**src/rtl/axi_burst_addr_gen.sv**
```systemverilog
// AXI4 burst address generator: expands one AW/AR command into a per-beat address stream.
// Optional AXI_BURST_4K_CHECK_EN adds beat_err, flagging INCR bursts that cross a 4 KB page.
module axi_burst_addr_gen #(
  parameter int ADDR_W     = 32,
  parameter int DATA_BYTES = 4,
  parameter int ID_W       = 4
) (
  input  logic              clk,
  input  logic              rst,
  input  logic              cmd_valid,
  output logic              cmd_ready,
  input  logic [ID_W-1:0]   cmd_id,
  input  logic [ADDR_W-1:0] cmd_addr,
  input  logic [7:0]        cmd_len,
  input  logic [2:0]        cmd_size,
  input  logic [1:0]        cmd_burst,
  output logic              beat_valid,
  input  logic              beat_ready,
  output logic [ID_W-1:0]   beat_id,
  output logic [ADDR_W-1:0] beat_addr,
  output logic [7:0]        beat_idx,
  output logic              beat_last,
`ifdef AXI_BURST_4K_CHECK_EN
  output logic              beat_err,
`endif
  output logic              busy
);

  localparam int MAX_SIZE = $clog2(DATA_BYTES);

  typedef enum logic {IDLE, BURST} state_t;
  typedef enum logic [1:0] {MODE_FIXED, MODE_INCR, MODE_WRAP} mode_t;

  function automatic logic [2:0] clamp_size(input logic [2:0] s);
    if (s > 3'(MAX_SIZE)) return 3'(MAX_SIZE);
    return s;
  endfunction

  function automatic logic [ADDR_W-1:0] align_addr(input logic [ADDR_W-1:0] a,
                                                   input logic [2:0] s);
    return (a >> s) << s;
  endfunction

  function automatic logic [ADDR_W-1:0] beat_bytes(input logic [2:0] s);
    return ADDR_W'(1) << s;
  endfunction

  state_t              state_q;
  mode_t               mode_q;
  logic                cmd_ready_q;
  logic                beat_valid_q;
  logic                busy_q;
  logic                last_q;
  logic [ID_W-1:0]     id_q;
  logic [ADDR_W-1:0]   addr_q;
  logic [7:0]          idx_q;
  logic [7:0]          len_q;
  logic [2:0]          size_q;
  logic [ADDR_W-1:0]   wrap_low_q;
  logic [ADDR_W-1:0]   wrap_span_q;
`ifdef AXI_BURST_4K_CHECK_EN
  logic                err_q;
  logic                err_d;
  logic [ADDR_W-1:0]   cap_end;
`endif

  mode_t               mode_d;
  logic [2:0]          size_d;
  logic [ADDR_W-1:0]   span_d;
  logic [ADDR_W-1:0]   low_d;
  logic [ADDR_W-1:0]   inc_addr;
  logic [ADDR_W-1:0]   addr_d;

  // Command decode: effective size, burst mode and wrap window for the capture edge
  always_comb begin
    size_d = clamp_size(cmd_size);
    span_d = (ADDR_W'(cmd_len) + ADDR_W'(1)) << size_d;
    low_d  = cmd_addr & ~(span_d - ADDR_W'(1));
    mode_d = MODE_INCR;
    case (cmd_burst)
      2'b00:   mode_d = MODE_FIXED;
      2'b10:   if (cmd_len == 8'd1 || cmd_len == 8'd3 || cmd_len == 8'd7 || cmd_len == 8'd15)
                 mode_d = MODE_WRAP;
      default: mode_d = MODE_INCR;
    endcase
`ifdef AXI_BURST_4K_CHECK_EN
    cap_end = align_addr(cmd_addr, size_d) + span_d - ADDR_W'(1);
    err_d   = (mode_d == MODE_INCR) && (cap_end[ADDR_W-1:12] != cmd_addr[ADDR_W-1:12]);
`endif
  end

  // Next beat address from the current one; first beat may be unaligned
  always_comb begin
    inc_addr = align_addr(addr_q, size_q) + beat_bytes(size_q);
    addr_d   = inc_addr;
    case (mode_q)
      MODE_FIXED: addr_d = addr_q;
      MODE_WRAP:  if (inc_addr == wrap_low_q + wrap_span_q) addr_d = wrap_low_q;
      default:    addr_d = inc_addr;
    endcase
  end

  always_ff @(posedge clk or posedge rst) begin
    if (rst) begin
      state_q      <= IDLE;
      mode_q       <= MODE_FIXED;
      cmd_ready_q  <= 1'b0;
      beat_valid_q <= 1'b0;
      busy_q       <= 1'b0;
      last_q       <= 1'b0;
      id_q         <= '0;
      addr_q       <= '0;
      idx_q        <= '0;
      len_q        <= '0;
      size_q       <= '0;
      wrap_low_q   <= '0;
      wrap_span_q  <= '0;
`ifdef AXI_BURST_4K_CHECK_EN
      err_q        <= 1'b0;
`endif
    end else begin
      case (state_q)
        IDLE: begin
          cmd_ready_q <= 1'b1;
          if (cmd_valid && cmd_ready_q) begin
            state_q      <= BURST;
            cmd_ready_q  <= 1'b0;
            beat_valid_q <= 1'b1;
            busy_q       <= 1'b1;
            id_q         <= cmd_id;
            addr_q       <= cmd_addr;
            idx_q        <= '0;
            len_q        <= cmd_len;
            last_q       <= (cmd_len == 8'd0);
            size_q       <= size_d;
            mode_q       <= mode_d;
            wrap_low_q   <= low_d;
            wrap_span_q  <= span_d;
`ifdef AXI_BURST_4K_CHECK_EN
            err_q        <= err_d;
`endif
          end
        end
        BURST: begin
          if (beat_ready) begin
            if (last_q) begin
              state_q      <= IDLE;
              cmd_ready_q  <= 1'b1;
              beat_valid_q <= 1'b0;
              busy_q       <= 1'b0;
              last_q       <= 1'b0;
`ifdef AXI_BURST_4K_CHECK_EN
              err_q        <= 1'b0;
`endif
            end else begin
              addr_q <= addr_d;
              idx_q  <= idx_q + 8'd1;
              last_q <= (idx_q + 8'd1 == len_q);
            end
          end
        end
        default: state_q <= IDLE;
      endcase
    end
  end

  assign cmd_ready  = cmd_ready_q;
  assign beat_valid = beat_valid_q;
  assign beat_id    = id_q;
  assign beat_addr  = addr_q;
  assign beat_idx   = idx_q;
  assign beat_last  = last_q;
  assign busy       = busy_q;
`ifdef AXI_BURST_4K_CHECK_EN
  assign beat_err   = err_q;
`endif

endmodule

```
**config.mk**
```make
export PLATFORM = asap7
export DESIGN_NAME = axi_burst_addr_gen
export DESIGN_NICKNAME = d
export VERILOG_FILES = /design/src/rtl/axi_burst_addr_gen.sv
export SDC_FILE = /design/constraint.sdc
export NUM_CORES = 1
export LEC_CHECK = 0
export ABC_AREA = 1
export BUFFER_PORTS_ARGS = -buffer_cell BUFx2_ASAP7_75t_R
export CORE_MARGIN = 2.5
export CORE_UTILIZATION = 61
export CORNER = WC
export DETAILED_ROUTE_END_ITERATION = 10
export GPL_TIMING_DRIVEN = 0
export PLACE_DENSITY = 0.83
export SLEW_MARGIN = 20
export SYNTH_ARGS = -nofsm -noshare
export SYNTH_HDL_FRONTEND = slang
export SYNTH_SLANG_ARGS = --single-unit
```
**constraint.sdc**
```tcl
# times in ps, capacitances in fF
create_clock -name clk -period 1120 [get_ports clk]
set_input_delay 168 -clock clk [delete_from_list [all_inputs] [get_ports clk]]
set_output_delay 168 -clock clk [all_outputs]
set_load 10 [all_outputs]
```
* Yosys cells after proc, flatten, opt, wreduce, memory -nomap -nowiden
Index checks and enable logic that the tools add are counted.
** Storage, ports and cells
- Flip-flop bits (word level) :: 125
- Output and inout bits :: 48
** Cells by class
- $add $sub $neg :: 5
- Magnitude comparators :: 1
- Equal/unequal tests :: 13
- Shift operators :: 4
- Mux-type cells :: 31
- Bitwise gates (word level) :: 3
- Reductions and logical operators :: 13
** Operators by type and width (number)
- 2-to-1 mux 32 bit :: 4
- case mux 32 bit (2 select lines) :: 2
- adder 32 bit :: 2
- bitwise AND 32 bit :: 1
- equality test 32 bit :: 1
- NOT 32 bit :: 1
- << shifter 1 x 3 -> 32 bit, first input constant :: 1
- << shifter 32 x 3 -> 32 bit :: 1
- << shifter 9 x 3 -> 32 bit :: 1
- >> shifter 32 x 3 -> 32 bit :: 1
- subtractor 32 x 1 -> 32 bit, second input constant :: 1
- 2-to-1 mux 8 bit :: 3
- case mux 8 bit (2 select lines) :: 1
- 2-to-1 mux 1 bit :: 13
- adder 8 x 1 -> 9 bit, second input constant :: 1
- adder 8 x 1 -> 8 bit, second input constant :: 1
- equality test 8 x 1 -> 1 bit, second input constant :: 1
- equality test 8 x 2 -> 1 bit, second input constant :: 1
- equality test 8 x 3 -> 1 bit, second input constant :: 1
- equality test 8 x 4 -> 1 bit, second input constant :: 1
- equality test 8 bit :: 1
- zero test 8 bit :: 1
- != test 2 bit, second input constant :: 4
- case mux 1 bit (2 select lines) :: 4
- other kinds (13) :: 21

* Logic depth before layout (Yosys ltp)
Gate-level depths: netlist of run 1.
- Depth in word-level cells :: 9
- Gate-level depth with buffers :: 25
- Mapped depth without buffers :: 22

* Worst setup path after synthesis of run 1
OpenSTA, ideal clock, no wires.
- Path type :: register to register
- From :: register addr_q[3] (netlist: beat_addr[3])
- To :: register addr_q[21] (netlist: beat_addr[21])
- Library setup time :: 36.4 ps
- Data arrival time :: 794.6 ps
- Slack :: 289.0 ps
- Stages on the path, launching flop included :: 23
- Path buffers :: 1
- Path through :: DFFASRHQNx1 -> INVx2 -> NAND2x1 -> NAND2x1 -> OAI21x1 -> AOI21x1 -> NOR2x1 -> FAx1 -> XOR2x2 -> NAND2x1 -> OR4x1 -> NOR2x1 -> INVx1 -> NOR2x1 -> NAND2x1 -> NOR2x1 -> NAND3x1 -> NOR2x1 -> NAND2x2 -> BUFx6f -> OAI21x1 -> AOI21x1 -> OAI21x1
** On the way
- Word-level cells in the longest chain between the ends :: 9
** Ends and longest elaborated chain
- start, declared :: line 55 : logic [ADDR_W-1:0] addr_q;
- start signal, assigned :: line 131 : addr_q <= cmd_addr;
- start signal, assigned :: line 156 : addr_q <= addr_d;
- >> shifter 32 x 3 -> 32 bit (*) :: line 41 : return (a >> s) << s;
- << shifter 32 x 3 -> 32 bit (*) :: line 41
- adder 32 bit (*) :: line 94 : inc_addr = align_addr(addr_q, size_q) + beat_bytes(size_q);
- equality test 32 bit :: line 98 : MODE_WRAP: if (inc_addr == wrap_low_q + wrap_span_q) addr_d = wrap_low_q;
- 2-to-1 mux 32 bit :: line 98
- case mux 32 bit (2 select lines) (*) :: line 96 : case (mode_q)
- 2-to-1 mux 32 bit (*) :: line 146 : if (last_q) begin
- 2-to-1 mux 32 bit (*) :: line 145 : if (beat_ready) begin
- case mux 32 bit (2 select lines) (*) :: line 122 : case (state_q)
Mark *: on every way between the ends. The rest lies on a longest branch, timed or not. The select of a mux whose other input is x is not followed.
A chain may end at the register's enable or synchronous reset.

* Worst setup path after layout of run 1
- From :: register size_q[0]
- To :: register addr_q[27] (netlist: beat_addr[27])
** On the way
- Word-level cells in the longest chain between the ends :: 9
- Elaborated cells on any way between the ends :: 10
- Classes of those cells :: 1 x add/sub; 1 x eq/ne; 3 x shift; 5 x mux
** Ends and longest elaborated chain
- start, declared :: line 58 : logic [2:0] size_q;
- start signal, assigned :: line 135 : size_q <= size_d;
- >> shifter 32 x 3 -> 32 bit :: line 41
- << shifter 32 x 3 -> 32 bit :: line 41
- adder 32 bit (*) :: line 94
- equality test 32 bit :: line 98
- 2-to-1 mux 32 bit :: line 98
- case mux 32 bit (2 select lines) (*) :: line 96
- 2-to-1 mux 32 bit (*) :: line 146
- 2-to-1 mux 32 bit (*) :: line 145
- case mux 32 bit (2 select lines) (*) :: line 122
Marks and branches as above.

==> impl_results.html, run 1 <==
<table>
<tr><th>Metric</th><th>Value</th></tr>
<tr><th colspan="2">Global routing</th></tr>
<tr><td>Largest net degree at the start of global routing</td><td>28</td></tr>
<tr><td>Final global-route overflow total</td><td>0</td></tr>
<tr><td>Aggregate global-route resource usage</td><td>9.143%</td></tr>
<tr><td>Wire length of the first global-routing pass</td><td>4969 µm</td></tr>
<tr><td>Vias in the first global route</td><td>9,658</td></tr>
<tr><th colspan="2">Power</th></tr>
<tr><td>Power per cell area</td><td>1244 mW/mm²</td></tr>
<tr><td>Worst ir drop on vdd</td><td>0.7920 mV</td></tr>
<tr><td>Total power after layout</td><td>0.0002058 W</td></tr>
<tr><td>Leakage power</td><td>2261 nW</td></tr>
<tr><th colspan="2">Cells and area</th></tr>
<tr><td>Share of post-route cells with drive strength above 1</td><td>26.52%</td></tr>
<tr><td>Inserted Diodes</td><td>0</td></tr>
<tr><td>Synthesis-to-finish area growth</td><td>12.62%</td></tr>
<tr><td>Area of all placed cells without fillers</td><td>165.4 µm²</td></tr>
<tr><td># fillers</td><td>1,304</td></tr>
<tr><td>Total number of nets in the final design</td><td>1,445</td></tr>
<tr><th colspan="2">Routing</th></tr>
<tr><td>1st-pass router iterations</td><td>4</td></tr>
<tr><td>Starting DRT DRC Count</td><td>232</td></tr>
<tr><td>Number of nets with antenna violations after routing</td><td>0</td></tr>
<tr><td>Residual DRC</td><td>0</td></tr>
<tr><td>Via-per-instance ratio</td><td>6.952</td></tr>
<tr><td>Count of vias placed by the detailed router</td><td>10,480</td></tr>
<tr><td>Total Wirelength</td><td>3138 µm</td></tr>
<tr><td>Post-detailed-route wirelength per cell</td><td>2.082 µm</td></tr>
<tr><th colspan="2">Logic synthesis</th></tr>
<tr><td>Number of warnings printed during yosys synthesis</td><td>1</td></tr>
<tr><td>Most common flop cell mapped by yosys</td><td>DFFASRHQNx1_ASAP7_75t_R</td></tr>
<tr><td>Average size of a mapped cell</td><td>0.1251 µm²</td></tr>
<tr><td>Cell area after technology mapping</td><td>146.9 µm²</td></tr>
<tr><td>Asr flop ratio synth</td><td>100.0%</td></tr>
<tr><td>Number of library cell types mapped by synthesis</td><td>49</td></tr>
<tr><td>Synthesized instance count</td><td>1,174</td></tr>
<tr><td>Sequential fraction of the synthesis area</td><td>26.59%</td></tr>
<tr><td>Total of flip-flops plus latches after synthesis</td><td>103</td></tr>
<tr><th colspan="2">CTS</th></tr>
<tr><td>Buffers inserted during post-CTS setup optimization</td><td>0</td></tr>
<tr><td>Cell chosen for the clock root</td><td>BUFx4_ASAP7_75t_R</td></tr>
<tr><td>Clock tree from TritonCTS</td><td>done</td></tr>
<tr><td>Number of clock buffers inserted by TritonCTS</td><td>9</td></tr>
<tr><td>CTS max path bufs</td><td>2</td></tr>
<tr><td>Cells resized by post-CTS repair</td><td>0</td></tr>
<tr><td>Count of clock tree sinks</td><td>103</td></tr>
<tr><td>Hold Buf Count CTS</td><td>0</td></tr>
<tr><td>Worst-path clk slew</td><td>52 ps</td></tr>
<tr><td>Worst skew pair latency</td><td>105 ps</td></tr>
<tr><td>CTS H-tree lvls</td><td>3</td></tr>
<tr><th colspan="2">Critical path</th></tr>
<tr><td>Endpoint class of the critical path</td><td>flop</td></tr>
<tr><td>Reg2Reg Depth</td><td>24</td></tr>
<tr><td>Maximum fanout encountered on the critical timing path</td><td>10</td></tr>
<tr><td>Data required time at the worst endpoint</td><td>1193 ps</td></tr>
<tr><td>Slack of the worst reg-to-reg path</td><td>214 ps</td></tr>
<tr><td>Launch point of the critical path</td><td>size_q[0]</td></tr>
<tr><td>Startpoint type of the worst setup path</td><td>flop</td></tr>
<tr><td>Crit Reg-Reg Endpoint</td><td>beat_addr[27]</td></tr>
<tr><td>Startpoint of the lowest-slack register-to-register path</td><td>size_q[0]</td></tr>
<tr><td>Critical path destination</td><td>beat_addr[27]</td></tr>
<tr><td>Worst Setup Path Type</td><td>reg2reg</td></tr>
<tr><td>Worst path arrival time</td><td>979 ps</td></tr>
<tr><th colspan="2">STA</th></tr>
<tr><td>Final-report hold violation count</td><td>0</td></tr>
<tr><td>Slew margin rel.</td><td>55.21%</td></tr>
<tr><td>Part of the cycle the worst path needs</td><td>80.91%</td></tr>
<tr><td>Transition at the pin with the smallest max-transition slack</td><td>143.3 ps</td></tr>
<tr><td>Final count of pins violating max slew</td><td>0</td></tr>
<tr><td>Maximum clock frequency</td><td>1.104 GHz</td></tr>
<tr><td>Minimum clock period</td><td>906.2 ps</td></tr>
<tr><td>Final-layout setup total negative slack</td><td>0 ps</td></tr>
<tr><td>Number of endpoints failing setup at the final stage</td><td>0</td></tr>
<tr><td>Worst clock skew</td><td>10.79 ps</td></tr>
<tr><td>RSZ-0062 raised after global routing</td><td>no</td></tr>
<tr><th colspan="2">Die</th></tr>
<tr><td>Die Ht</td><td>20.52 µm</td></tr>
<tr><td>Total core area</td><td>233.5 µm²</td></tr>
<tr><td>IO Pins</td><td>101</td></tr>
<tr><td>Initial standard-cell utilization of the core</td><td>62.89%</td></tr>
<tr><td>Area enclosed by the die boundary</td><td>420.9 µm²</td></tr>
<tr><td>Horiz. Die Dim</td><td>20.52 µm</td></tr>
<tr><td>Standard-cell rows</td><td>56</td></tr>
<tr><th colspan="2">Placed design</th></tr>
<tr><td>Total placed instance area</td><td>163.1 µm²</td></tr>
<tr><td>Number of I/O port buffers</td><td>99</td></tr>
<tr><td>Dpl hpwl</td><td>2600 µm</td></tr>
<tr><td>Final GP Congestion</td><td>0.5979</td></tr>
<tr><th colspan="2">Flow run</th></tr>
<tr><td>Max Cap Violations</td><td>0</td></tr>
<tr><th colspan="2">Status</th></tr>
<tr><td>Outcome</td><td>completed</td></tr>
<tr><th colspan="2">Min path</th></tr>
<tr><td>Classification of the worst-slack hold path</td><td>in2async</td></tr>
</table>
## synthesized netlist by cell type (4+ instances only)
cell type / count / share of area (%)
DFFASRHQNx1_ASAP7_75t_R: 103 / 27
NOR2x1_ASAP7_75t_R: 129 / 7.7
OR3x1_ASAP7_75t_R: 10 / 0.60
BUFx5_ASAP7_75t_R: 8 / 0.64
XOR2x2_ASAP7_75t_R: 65 / 7.1
AO21x1_ASAP7_75t_R: 105 / 6.3
AND3x1_ASAP7_75t_R: 26 / 1.5
OR2x2_ASAP7_75t_R: 4 / 0.24
INVx2_ASAP7_75t_R: 22 / 0.87
BUFx2_ASAP7_75t_R: 28 / 1.4
OAI21x1_ASAP7_75t_R: 120 / 9.5
BUFx12f_ASAP7_75t_R: 10 / 1.8
NAND3x1_ASAP7_75t_R: 43 / 4.7
AOI21x1_ASAP7_75t_R: 75 / 6.0
AND4x1_ASAP7_75t_R: 6 / 0.42
INVx1_ASAP7_75t_R: 168 / 5.0
BUFx6f_ASAP7_75t_R: 12 / 1.2
AO32x1_ASAP7_75t_R: 10 / 0.79
XNOR2x2_ASAP7_75t_R: 21 / 2.3
NAND2x2_ASAP7_75t_R: 8 / 0.79
AND2x2_ASAP7_75t_R: 34 / 2.0
XOR2x1_ASAP7_75t_R: 5 / 0.60
NOR2x2_ASAP7_75t_R: 11 / 1.1
OAI22x1_ASAP7_75t_R: 7 / 0.69
OA21x2_ASAP7_75t_R: 9 / 0.63
NAND2x1_ASAP7_75t_R: 95 / 5.7
NOR3x1_ASAP7_75t_R: 6 / 0.66
## cells in the final DEF (no fill, tap or decap), types with 9 or more instances in the layout
cell	netlist	routed
DFFASRHQNx1_ASAP7_75t_R	103	103
XOR2x2_ASAP7_75t_R	65	65
AO32x1_ASAP7_75t_R	10	10
INVx2_ASAP7_75t_R	22	22
NAND3x1_ASAP7_75t_R	43	43
NOR2x1_ASAP7_75t_R	129	129
OAI21x1_ASAP7_75t_R	120	120
BUFx12f_ASAP7_75t_R	10	11
NAND2x1_ASAP7_75t_R	95	95
AND2x2_ASAP7_75t_R	34	34
OA21x2_ASAP7_75t_R	9	9
AND3x1_ASAP7_75t_R	26	26
NOR2x2_ASAP7_75t_R	11	11
BUFx6f_ASAP7_75t_R	12	12
OR3x1_ASAP7_75t_R	10	10
XNOR2x2_ASAP7_75t_R	21	21
AOI21x1_ASAP7_75t_R	75	75
BUFx4_ASAP7_75t_R	1	10
INVx1_ASAP7_75t_R	168	167
BUFx2_ASAP7_75t_R	28	127
AO21x1_ASAP7_75t_R	105	105
TIEHIx1_ASAP7_75t_R	1	103
## through the flow
stage | cells | setup slack [ps] | hold WS [ps] | utilization, %
after floorplan | 1276 | 289.0 | 79.84 | -
after global placement | 1487 | 235.8 | 83.82 | 69.29
after detailed placement | 1491 | 225.4 | 83.25 | 69.83
after CTS | 1507 | 219.6 | 62.00 | 70.82
after global routing | 1507 | 176.0 | 57.15 | 70.82
final | 1507 | 213.8 | 63.23 | 70.82
## layer usage
metal / routed length (µm) / track usage (%)
M3: 1607 / 19.48
M5: 96 / 2.022
M6: 0 / 0
M2: 1084 / 19.70
M4: 350 / 3.046
M7: 0 / 0
## worst min path at each step
stage          startpoint        endpoint  slack [ps]  cells after the start
2_1_floorplan   cmd_ready       cmd_ready          80                      1
3_3_place_gp    cmd_ready       cmd_ready          84                      1
3_5_place_dp    cmd_ready       cmd_ready          83                      1
4_1_cts               rst  wrap_low_q[25]          62                      2
5_1_grt               rst  wrap_low_q[25]          57                      2
6_report              rst  wrap_low_q[25]          63                      2
## worst max-delay path, stage by stage (launching register included)
cell,delay (ps)
DFFASRHQNx1_ASAP7_75t_R,113
BUFx12f_ASAP7_75t_R,42
BUFx12f_ASAP7_75t_R,32
NOR2x2_ASAP7_75t_R,20
INVx1_ASAP7_75t_R,20
AOI21x1_ASAP7_75t_R,21
OAI21x1_ASAP7_75t_R,19
AOI21x1_ASAP7_75t_R,29
NOR2x1_ASAP7_75t_R,30
FAx1_ASAP7_75t_R,107
XOR2x2_ASAP7_75t_R,72
NAND2x1_ASAP7_75t_R,15
OR4x1_ASAP7_75t_R,57
NOR2x1_ASAP7_75t_R,28
INVx1_ASAP7_75t_R,20
NOR2x1_ASAP7_75t_R,20
NAND2x1_ASAP7_75t_R,16
NOR2x1_ASAP7_75t_R,23
NAND3x1_ASAP7_75t_R,21
NOR2x1_ASAP7_75t_R,26
NAND2x2_ASAP7_75t_R,29
BUFx6f_ASAP7_75t_R,41
OAI21x1_ASAP7_75t_R,23
AOI21x1_ASAP7_75t_R,21
OAI21x1_ASAP7_75t_R,22
## registers in the layout, indices dropped and copies added, names as in the netlist
register     cells
len_q            8
mode_q           2
wrap_low_q      32
beat_id          4
beat_last        1
state_q          1
beat_addr       32
busy             1
wrap_span_q     11
size_q           2
beat_idx         8
cmd_ready        1
## power by group
| group | internal (W) | switching [W] | total [W] |
|---|---|---|---|
| clock | 0.0000157 | 0.0000348 | 0.0000505 |
| sequential | 0.0000672 | 0.00000362 | 0.0000711 |
| combinational | 0.0000319 | 0.0000503 | 0.0000842 |
| total | 0.000115 | 0.0000887 | 0.000206 |
## kinds of logic after synthesis
kind of cell | synth area share [%]
AOI/OAI and AO/OA | 24.46
xor gates and xnor gates | 10.23
DFF | 26.59
buffers and inverters | 11.88
and+or+nand+nor | 26.44
adders and majority gates | 0.3674
other | 0.02979
## area by class of cell
type | count | area [µm²] | area share (%)
plain buffers | 67 | 8.588 | 5.193
clock buffers | 9 | 0.9185 | 0.5554
clock inverters | 7 | 1.400 | 0.8463
inverters | 192 | 8.908 | 5.387
multi-input cells | 811 | 90.31 | 54.61
flip-flops and latches | 103 | 39.05 | 23.61
well taps | 112 | 3.266 | 1.975
tie cells | 103 | 4.505 | 2.724
repair buffers | 103 | 8.442 | 5.104
No activity file was read; power rests on OpenSTA's default activity.
==> run 2, diff against run 1 <==
Settings changed: ABC_AREA 1 to 0, PLACE_DENSITY 0.83 to 0.84.
Clock period 1120 ps to 870 ps, I/O delays scaled along.
==> run 2 against run 1 <==
Effect of this change: the flow now finishes with violations (setup timing); via count decreased by 1.5%; global-route usage increased by 0.77 points; cell count decreased by 11%; sequential power increased to 3.4 times the previous value; register-to-register slack got worse by 310 ps; setup slack got worse by 310 ps; wire length increased by 3.0%; synthesized cell count decreased by 14%; worst hold slack got worse by 30 ps; die area decreased by 8.4%; critical path type unchanged.
==> impl_results.html, run 2 <==
<table>
<tr><th>Metric</th><th>Value</th></tr>
<tr><th colspan="2">Placed design</th></tr>
<tr><td>Final GP Congestion</td><td>0.6064</td></tr>
<tr><td>Dpl hpwl</td><td>2523 µm</td></tr>
<tr><td>Placed insts</td><td>1,310</td></tr>
<tr><td>Total placed instance area</td><td>146.3 µm²</td></tr>
<tr><td>Number of I/O port buffers</td><td>95</td></tr>
<tr><th colspan="2">STA</th></tr>
<tr><td>Minimum clock period</td><td>971.1 ps</td></tr>
<tr><td>RSZ-0062 raised after global routing</td><td>yes</td></tr>
<tr><td>Worst clock skew</td><td>8.838 ps</td></tr>
<tr><td>Final count of pins violating max slew</td><td>0</td></tr>
<tr><td>Part of the cycle the worst path needs</td><td>111.6%</td></tr>
<tr><td>Worst hold slack</td><td>33.58 ps</td></tr>
<tr><td>Transition at the pin with the smallest max-transition slack</td><td>121.9 ps</td></tr>
<tr><td>Maximum clock frequency</td><td>1.030 GHz</td></tr>
<tr><td>Slew margin rel.</td><td>61.90%</td></tr>
<tr><td>Final-report hold violation count</td><td>0</td></tr>
<tr><td>Number of endpoints failing setup at the final stage</td><td>32</td></tr>
<tr><td>PnR worst setup slack</td><td>-101.1 ps</td></tr>
<tr><th colspan="2">Status</th></tr>
<tr><td>Failing checks</td><td>setup timing</td></tr>
<tr><td>Outcome</td><td>complete, but fails checks</td></tr>
<tr><th colspan="2">Die</th></tr>
<tr><td>Total core area</td><td>208.6 µm²</td></tr>
<tr><td>Initial standard-cell utilization of the core</td><td>62.61%</td></tr>
<tr><td>Horiz. Die Dim</td><td>19.63 µm</td></tr>
<tr><td>Area enclosed by the die boundary</td><td>385.5 µm²</td></tr>
<tr><td>Die Ht</td><td>19.63 µm</td></tr>
<tr><td>Standard-cell rows</td><td>53</td></tr>
<tr><td>IO Pins</td><td>101</td></tr>
<tr><th colspan="2">Routing</th></tr>
<tr><td>Routed wire length on M4</td><td>426 µm</td></tr>
<tr><td>Top sig layer</td><td>M5</td></tr>
<tr><td>Count of vias placed by the detailed router</td><td>10,320</td></tr>
<tr><td>1st-pass router iterations</td><td>4</td></tr>
<tr><td>Residual DRC</td><td>0</td></tr>
<tr><td>Via-per-instance ratio</td><td>7.725</td></tr>
<tr><td>Wire length on M2</td><td>1066 µm</td></tr>
<tr><td>Wire length on M3</td><td>1622 µm</td></tr>
<tr><td>Post-detailed-route wirelength per cell</td><td>2.419 µm</td></tr>
<tr><td>Number of nets with antenna violations after routing</td><td>0</td></tr>
<tr><td>Total Wirelength</td><td>3232 µm</td></tr>
<tr><td>Starting DRT DRC Count</td><td>221</td></tr>
<tr><th colspan="2">Power</th></tr>
<tr><td>Worst ir drop on vdd</td><td>2.790 mV</td></tr>
<tr><td>Power per cell area</td><td>6856 mW/mm²</td></tr>
<tr><td>Leakage power</td><td>1517 nW</td></tr>
<tr><th colspan="2">Global routing</th></tr>
<tr><td>Final global-route overflow total</td><td>0</td></tr>
<tr><td>Vias in the first global route</td><td>9,199</td></tr>
<tr><td>Wire length of the first global-routing pass</td><td>4940 µm</td></tr>
<tr><td>Largest net degree at the start of global routing</td><td>33</td></tr>
<tr><td>Aggregate global-route resource usage</td><td>9.916%</td></tr>
<tr><th colspan="2">CTS</th></tr>
<tr><td>CTS H-tree lvls</td><td>3</td></tr>
<tr><td>Number of clock buffers inserted by TritonCTS</td><td>9</td></tr>
<tr><td>Worst-path clk slew</td><td>51 ps</td></tr>
<tr><td>CTS max path bufs</td><td>2</td></tr>
<tr><td>Clock tree from TritonCTS</td><td>done</td></tr>
<tr><td>Worst skew pair latency</td><td>103 ps</td></tr>
<tr><td>Count of clock tree sinks</td><td>103</td></tr>
<tr><td>Cell chosen for the clock root</td><td>BUFx4_ASAP7_75t_R</td></tr>
<tr><th colspan="2">Cells and area</th></tr>
<tr><td>Most common cell after layout, fill and taps aside</td><td>BUFx2_ASAP7_75t_R</td></tr>
<tr><td>Commonest non-fill, non-tap cells in the layout</td><td>BUFx2_ASAP7_75t_R (151), DFFASRHQNx1_ASAP7_75t_R (103), TIEHIx1_ASAP7_75t_R (103), OA21x2_ASAP7_75t_R (95), INVx1_ASAP7_75t_R (94)</td></tr>
<tr><td>Area of all placed cells without fillers</td><td>150.0 µm²</td></tr>
<tr><td>Synthesis-to-finish area growth</td><td>14.82%</td></tr>
<tr><td># fillers</td><td>1,103</td></tr>
<tr><td>Number of cells in the finished layout apart from fillers</td><td>1,336</td></tr>
<tr><td>Share of post-route cells with drive strength above 1</td><td>37.89%</td></tr>
<tr><td>Total number of nets in the final design</td><td>1,281</td></tr>
<tr><td>Inserted Diodes</td><td>0</td></tr>
<tr><th colspan="2">Logic synthesis</th></tr>
<tr><td>Cell area after technology mapping</td><td>130.6 µm²</td></tr>
<tr><td>Most frequent cells after synthesis</td><td>DFFASRHQNx1_ASAP7_75t_R (103), INVx1_ASAP7_75t_R (96), OA21x2_ASAP7_75t_R (95), OR3x1_ASAP7_75t_R (77), AO21x1_ASAP7_75t_R (73)</td></tr>
<tr><td>Area share of the leading cell type in the synthesized netlist</td><td>29.89%</td></tr>
<tr><td>Asr flop ratio synth</td><td>100.0%</td></tr>
<tr><td>Number of library cell types mapped by synthesis</td><td>43</td></tr>
<tr><td>Number of warnings printed during yosys synthesis</td><td>1</td></tr>
<tr><td>Sequential fraction of the synthesis area</td><td>29.89%</td></tr>
<tr><td>Average size of a mapped cell</td><td>0.1301 µm²</td></tr>
<tr><td>Synthesized instance count</td><td>1,004</td></tr>
<tr><td>Area leader, netlist</td><td>DFFASRHQNx1_ASAP7_75t_R</td></tr>
<tr><td>Total of flip-flops plus latches after synthesis</td><td>103</td></tr>
<tr><td>Main area contributors after synthesis</td><td>DFFASRHQNx1_ASAP7_75t_R (30%), XNOR2x2_ASAP7_75t_R (7.7%), OA21x2_ASAP7_75t_R (7.4%), OR3x1_ASAP7_75t_R (5.2%), AO21x1_ASAP7_75t_R (4.9%)</td></tr>
<tr><td>Most common flop cell mapped by yosys</td><td>DFFASRHQNx1_ASAP7_75t_R</td></tr>
<tr><td>Leading cell type by number of instances after synthesis</td><td>DFFASRHQNx1_ASAP7_75t_R</td></tr>
<tr><th colspan="2">Critical path</th></tr>
<tr><td>Worst path arrival time</td><td>1073 ps</td></tr>
<tr><td>Startpoint of the lowest-slack register-to-register path</td><td>size_q[0]</td></tr>
<tr><td>Maximum fanout encountered on the critical timing path</td><td>10</td></tr>
<tr><td>Worst Setup Path Type</td><td>reg2reg</td></tr>
<tr><td>Launch point of the critical path</td><td>size_q[0]</td></tr>
<tr><td>Data required time at the worst endpoint</td><td>971 ps</td></tr>
<tr><td>Critical path destination</td><td>beat_addr[24]</td></tr>
<tr><td>Crit Reg-Reg Endpoint</td><td>beat_addr[24]</td></tr>
<tr><td>Startpoint type of the worst setup path</td><td>flop</td></tr>
<tr><td>Endpoint class of the critical path</td><td>flop</td></tr>
<tr><td>Slack of the worst reg-to-reg path</td><td>-101 ps</td></tr>
<tr><td>Reg2Reg Depth</td><td>17</td></tr>
<tr><th colspan="2">Min path</th></tr>
<tr><td>Classification of the worst-slack hold path</td><td>in2async</td></tr>
<tr><th colspan="2">Flow run</th></tr>
<tr><td>Max Cap Violations</td><td>0</td></tr>
</table>
## run 2: cell count changes in the layout (fill, tap and decap cells not counted), moves of 29 or more
cell                 change
AOI21x1_ASAP7_75t_R     -29
XNOR2x2_ASAP7_75t_R     +42
OR3x1_ASAP7_75t_R       +67
OA21x2_ASAP7_75t_R      +86
NAND3x1_ASAP7_75t_R     -36
OR2x2_ASAP7_75t_R       +30
AO21x1_ASAP7_75t_R      -32
INVx1_ASAP7_75t_R       -73
XOR2x2_ASAP7_75t_R      -51
OAI21x1_ASAP7_75t_R     -71
NOR2x1_ASAP7_75t_R      -87
NAND2x1_ASAP7_75t_R     -46
## run 2: worst max-delay path: stages (launching register included)
cell                     delay (ps)
DFFASRHQNx1_ASAP7_75t_R         101
BUFx6f_ASAP7_75t_R               37
AO21x1_ASAP7_75t_R               37
OR2x2_ASAP7_75t_R                41
FAx1_ASAP7_75t_R                 86
XNOR2x2_ASAP7_75t_R              59
XNOR2x2_ASAP7_75t_R              53
OR4x1_ASAP7_75t_R                59
OR3x1_ASAP7_75t_R                49
OR4x1_ASAP7_75t_R                56
OR5x1_ASAP7_75t_R                63
OR5x1_ASAP7_75t_R                68
OR5x1_ASAP7_75t_R                72
BUFx6f_ASAP7_75t_R               41
BUFx3_ASAP7_75t_R                33
BUFx12f_ASAP7_75t_R              29
OA211x2_ASAP7_75t_R              49
OA21x2_ASAP7_75t_R               37
## run 2: logic make-up (layout without fill, tap and decap cells)
logic type | after synthesis | count (layout) | synth area share [%]
AND/OR/NAND/NOR | 310 | 310 | 22.35
AO/OA/AOI/OAI | 324 | 324 | 27.62
flip-flops | 103 | 103 | 29.89
buffers and inverters | 169 | 293 | 8.125
adder cells (fa/ha/maj) | 8 | 8 | 0.9152
other | 1 | 103 | 0.03348
XOR/XNOR | 89 | 89 | 11.06
## run 2: worst min path at each step
stage / start / end / slack [ps] / depth (start not counted)
2_1_floorplan: mode_q[1] / mode_q[1] / 83 / 1
3_5_place_dp: mode_q[1] / mode_q[1] / 87 / 1
5_1_grt: rst / beat_idx[6] / 26 / 2
4_1_cts: rst / wrap_low_q[26] / 32 / 2
3_3_place_gp: mode_q[1] / mode_q[1] / 87 / 1
6_report: rst / wrap_low_q[26] / 34 / 2
## run 2: routing by layer
layer	vias up	track usage, %
M4	105	2.991
M1	3779	-
M5	0	2.541
M3	826	21.05
M7	-	0
M2	5610	21.39
M6	0	0
## run 2: final cells by class
type / count / area [µm²] / share of cell area (%)
tie cells: 103 / 4.505 / 3.004
clock buffers: 9 / 0.9185 / 0.6124
multi-input cells: 731 / 81.08 / 54.05
repair buffers: 113 / 9.652 / 6.435
flip-flops and latches: 103 / 39.05 / 26.03
plain buffers: 69 / 6.401 / 4.267
inverters: 96 / 4.257 / 2.838
clock inverters: 6 / 1.050 / 0.6998
well taps: 106 / 3.091 / 2.061
## run 2: timing repair
action                                 in CTS  in global routing
resized for setup                           3                  5
setup endpoints to repair                  32                 32
pin swaps                                   2                  6
setup buffers                               9                  5
endpoints found under the hold margin       0                  0
hold buffers                                0                  0
gates cloned                                1                  0
## run 2: metrics by stage
stage	setup slack, ps	total power, W	setup TNS, ps	util, %
after floorplan	-47.38	0.0008605	-1266	-
after global placement	-114.7	0.0009545	-3314	69.64
after detailed placement	-118.6	0.0009630	-3445	70.12
after CTS	-106.2	0.001024	-3123	71.52
after global routing	-134.2	0.001061	-4048	71.89
final	-101.1	0.001028	-2996	71.89
## run 2: power by group
part,internal [W],total [W],switching [W]
Sequential,0.000181,0.000241,0.0000598
Combinational,0.000337,0.000728,0.000389
Clock,0.0000186,0.0000599,0.0000413
Total,0.000537,0.00103,0.000490
==> run 3, diff against run 2 <==
Settings changed: CELL_PAD_IN_SITES_DETAIL_PLACEMENT from default to 0, CELL_PAD_IN_SITES_GLOBAL_PLACEMENT from default to 2, CORE_UTILIZATION 61 to 40, PLACE_DENSITY 0.84 to default, PLACE_DENSITY_LB_ADDON from default to 0.1.
==> run 3 against run 2 <==
Effect of this change: the flow still finishes with violations (setup timing); combinational power grew 2%; design area grew 0.45%; critical path depth is the same; clock skew grew 2.2 ps; largest cell class unchanged.
==> impl_results.html, run 3 (same netlist as run 2, synthesis figures left out) <==
<table>
<tr><th>Metric</th><th>Value</th></tr>
<tr><th colspan="2">Power</th></tr>
<tr><td>Power per cell area</td><td>6940 mW/mm²</td></tr>
<tr><td>Logic gate share of total power</td><td>70.7%</td></tr>
<tr><td>Leakage power</td><td>1509 nW</td></tr>
<tr><td>Relative contribution of the clock network to total power</td><td>6.4%</td></tr>
<tr><td>Switching Power</td><td>0.0004956 W</td></tr>
<tr><td>Worst ir drop on vdd</td><td>1.624 mV</td></tr>
<tr><td>Switching part of the total</td><td>47.39%</td></tr>
<tr><td>Share of power burned in registers</td><td>22.9%</td></tr>
<tr><td>Total internal power</td><td>0.0005486 W</td></tr>
<tr><th colspan="2">Die</th></tr>
<tr><td>IO Pins</td><td>101</td></tr>
<tr><td>Initial standard-cell utilization of the core</td><td>40.77%</td></tr>
<tr><td>Area enclosed by the die boundary</td><td>532.3 µm²</td></tr>
<tr><td>Total core area</td><td>320.4 µm²</td></tr>
<tr><td>Standard-cell rows</td><td>66</td></tr>
<tr><td>Die Ht</td><td>23.07 µm</td></tr>
<tr><td>Horiz. Die Dim</td><td>23.07 µm</td></tr>
<tr><th colspan="2">STA</th></tr>
<tr><td>Worst clock skew</td><td>11.08 ps</td></tr>
<tr><td>Minimum clock period</td><td>986.8 ps</td></tr>
<tr><td>Number of endpoints failing setup at the final stage</td><td>32</td></tr>
<tr><td>RSZ-0062 raised after global routing</td><td>yes</td></tr>
<tr><td>Part of the cycle the worst path needs</td><td>113.4%</td></tr>
<tr><td>Final count of pins violating max slew</td><td>0</td></tr>
<tr><td>Slew margin rel.</td><td>59.96%</td></tr>
<tr><td>PnR worst setup slack</td><td>-116.8 ps</td></tr>
<tr><td>Final-layout setup total negative slack</td><td>-3465 ps</td></tr>
<tr><td>Maximum clock frequency</td><td>1.013 GHz</td></tr>
<tr><td>Transition at the pin with the smallest max-transition slack</td><td>128.1 ps</td></tr>
<tr><td>Final-report hold violation count</td><td>0</td></tr>
<tr><th colspan="2">Cells and area</th></tr>
<tr><td>Inserted Diodes</td><td>0</td></tr>
<tr><td>Commonest non-fill, non-tap cells in the layout</td><td>BUFx2_ASAP7_75t_R (153), DFFASRHQNx1_ASAP7_75t_R (103), TIEHIx1_ASAP7_75t_R (103), OA21x2_ASAP7_75t_R (95), INVx1_ASAP7_75t_R (94)</td></tr>
<tr><td>Synthesis-to-finish area growth</td><td>15.33%</td></tr>
<tr><td>End-of-flow core utilization</td><td>47.02%</td></tr>
<tr><td>Area of all placed cells without fillers</td><td>150.7 µm²</td></tr>
<tr><td>Most common cell after layout, fill and taps aside</td><td>BUFx2_ASAP7_75t_R</td></tr>
<tr><td>Total number of nets in the final design</td><td>1,284</td></tr>
<tr><td>Number of cells in the finished layout apart from fillers</td><td>1,366</td></tr>
<tr><td>Share of post-route cells with drive strength above 1</td><td>38.17%</td></tr>
<tr><th colspan="2">Placed design</th></tr>
<tr><td>Final GP Congestion</td><td>0.5612</td></tr>
<tr><td>Number of I/O port buffers</td><td>95</td></tr>
<tr><td>Total placed instance area</td><td>147.1 µm²</td></tr>
<tr><td>Placed insts</td><td>1,336</td></tr>
<tr><td>Dpl hpwl</td><td>2883 µm</td></tr>
<tr><td>Dpl ws</td><td>-130.0 ps</td></tr>
<tr><th colspan="2">Routing</th></tr>
<tr><td>Total Wirelength</td><td>3751 µm</td></tr>
<tr><td>1st-pass router iterations</td><td>4</td></tr>
<tr><td>Routed wire length on M4</td><td>267 µm</td></tr>
<tr><td>Number of nets with antenna violations after routing</td><td>0</td></tr>
<tr><td>Post-detailed-route wirelength per cell</td><td>2.746 µm</td></tr>
<tr><td>Residual DRC</td><td>0</td></tr>
<tr><td>Wire length on M3</td><td>1903 µm</td></tr>
<tr><td>Via-per-instance ratio</td><td>7.381</td></tr>
<tr><td>Count of vias placed by the detailed router</td><td>10,080</td></tr>
<tr><td>Starting DRT DRC Count</td><td>186</td></tr>
<tr><td>Top sig layer</td><td>M5</td></tr>
<tr><td>Wire length on M2</td><td>1486 µm</td></tr>
<tr><th colspan="2">Global routing</th></tr>
<tr><td>Largest net degree at the start of global routing</td><td>30</td></tr>
<tr><td>Vias in the first global route</td><td>9,032</td></tr>
<tr><td>Wire length of the first global-routing pass</td><td>5509 µm</td></tr>
<tr><td>Final global-route overflow total</td><td>0</td></tr>
<tr><td>Aggregate global-route resource usage</td><td>8.388%</td></tr>
<tr><th colspan="2">Flow run</th></tr>
<tr><td>Max Cap Violations</td><td>0</td></tr>
<tr><th colspan="2">Critical path</th></tr>
<tr><td>Worst Setup Path Type</td><td>reg2reg</td></tr>
<tr><td>Slack of the worst reg-to-reg path</td><td>-117 ps</td></tr>
<tr><td>Worst path arrival time</td><td>1063 ps</td></tr>
<tr><td>Maximum fanout encountered on the critical timing path</td><td>7</td></tr>
<tr><td>Startpoint type of the worst setup path</td><td>flop</td></tr>
<tr><td>Startpoint of the lowest-slack register-to-register path</td><td>size_q[0]</td></tr>
<tr><td>Crit Reg-Reg Endpoint</td><td>beat_addr[28]</td></tr>
<tr><td>Data required time at the worst endpoint</td><td>947 ps</td></tr>
<tr><td>Reg2Reg Depth</td><td>17</td></tr>
<tr><td>Endpoint class of the critical path</td><td>flop</td></tr>
<tr><th colspan="2">CTS</th></tr>
<tr><td>Worst-path clk slew</td><td>54 ps</td></tr>
<tr><td>Worst skew pair latency</td><td>108 ps</td></tr>
<tr><td>CTS H-tree lvls</td><td>3</td></tr>
<tr><td>Hold Buf Count CTS</td><td>0</td></tr>
<tr><td>Count of clock tree sinks</td><td>103</td></tr>
<tr><td>Clock tree from TritonCTS</td><td>done</td></tr>
<tr><td>Cell chosen for the clock root</td><td>BUFx4_ASAP7_75t_R</td></tr>
<tr><td>Number of clock buffers inserted by TritonCTS</td><td>9</td></tr>
<tr><td>CTS max path bufs</td><td>2</td></tr>
<tr><th colspan="2">Min path</th></tr>
<tr><td>Classification of the worst-slack hold path</td><td>in2async</td></tr>
<tr><th colspan="2">Status</th></tr>
<tr><td>Outcome</td><td>complete, but fails checks</td></tr>
<tr><td>Failing checks</td><td>setup timing</td></tr>
</table>
## run 3: cell types whose count changed in the layout (fill, tap and decap cells not counted), moves of 2 or more
cell                 delta
BUFx10_ASAP7_75t_R      +2
BUFx2_ASAP7_75t_R       +2
BUFx3_ASAP7_75t_R       +5
BUFx12f_ASAP7_75t_R     -2
BUFx6f_ASAP7_75t_R      -2
INVx6_ASAP7_75t_R       +2
## run 3: worst max path at each step
stage	startpoint	end	slack, ps	cells past startpoint
3_3_place_gp	size_q[0]	beat_addr[9]	-135	18
3_5_place_dp	size_q[0]	beat_addr[28]	-130	18
5_1_grt	size_q[0]	beat_addr[28]	-143	17
6_report	size_q[0]	beat_addr[28]	-117	17
2_1_floorplan	size_q[0]	beat_addr[24]	-47	18
4_1_cts	size_q[0]	beat_addr[28]	-118	17
## run 3: critical path, cell delays in order, from the launching register on
cell and delay (ps):
DFFASRHQNx1_ASAP7_75t_R 100, BUFx6f_ASAP7_75t_R 37, AO21x1_ASAP7_75t_R 37, OR2x2_ASAP7_75t_R 41, FAx1_ASAP7_75t_R 95, XNOR2x2_ASAP7_75t_R 58
XNOR2x2_ASAP7_75t_R 53, OR4x1_ASAP7_75t_R 58, OR3x1_ASAP7_75t_R 49, OR4x1_ASAP7_75t_R 56, OR5x1_ASAP7_75t_R 69, OR5x1_ASAP7_75t_R 67
OR5x1_ASAP7_75t_R 73, BUFx6f_ASAP7_75t_R 39, BUFx12f_ASAP7_75t_R 32, BUFx12f_ASAP7_75t_R 30, OAI21x1_ASAP7_75t_R 19, OA21x2_ASAP7_75t_R 36
## run 3: per-layer routing
metal	track usage, %	vias up
M5	1.590	0
M2	18.39	5800
M6	0	0
M7	0	-
M3	17.82	429
M4	2.639	67
M1	-	3786
## run 3: timing repair
action                     CTS  global route
gates cloned                 3             0
setup endpoints to repair   32            32
setup buffers                9             4
pin swaps                    7             6
gates resized for setup     10             1
## run 3: power groups by stage
stage | Combinational [W] | Sequential (W) | Clock [W]
2_1_floorplan | 0.000627 | 0.000233 | 0
3_3_place_gp | 0.000729 | 0.000244 | 0
3_5_place_dp | 0.000731 | 0.000243 | 0
4_1_cts | 0.000737 | 0.000240 | 0.0000689
5_1_grt | 0.000770 | 0.000244 | 0.0000719
6_report | 0.000739 | 0.000240 | 0.0000671
## run 3: area by class of cell
| class | count | area, µm² |
|---|---|---|
| buffer | 71 | 6.401 |
| clock buffer | 12 | 1.400 |
| clock inverter | 4 | 0.6269 |
| fill | 1884 | 169.8 |
| inverter | 96 | 4.257 |
| multi-input combinational | 731 | 81.14 |
| sequential | 103 | 39.05 |
| tap | 132 | 3.849 |
| tie | 103 | 4.505 |
| timing repair buffer | 114 | 9.448 |
## run 3: metrics by stage
step	hold WS [ps]	total power (W)
final	31.48	0.001046
after global routing	23.90	0.001086
after CTS	29.32	0.001046
after detailed placement	92.48	0.0009743
after global placement	90.50	0.0009731
after floorplan	82.68	0.0008605
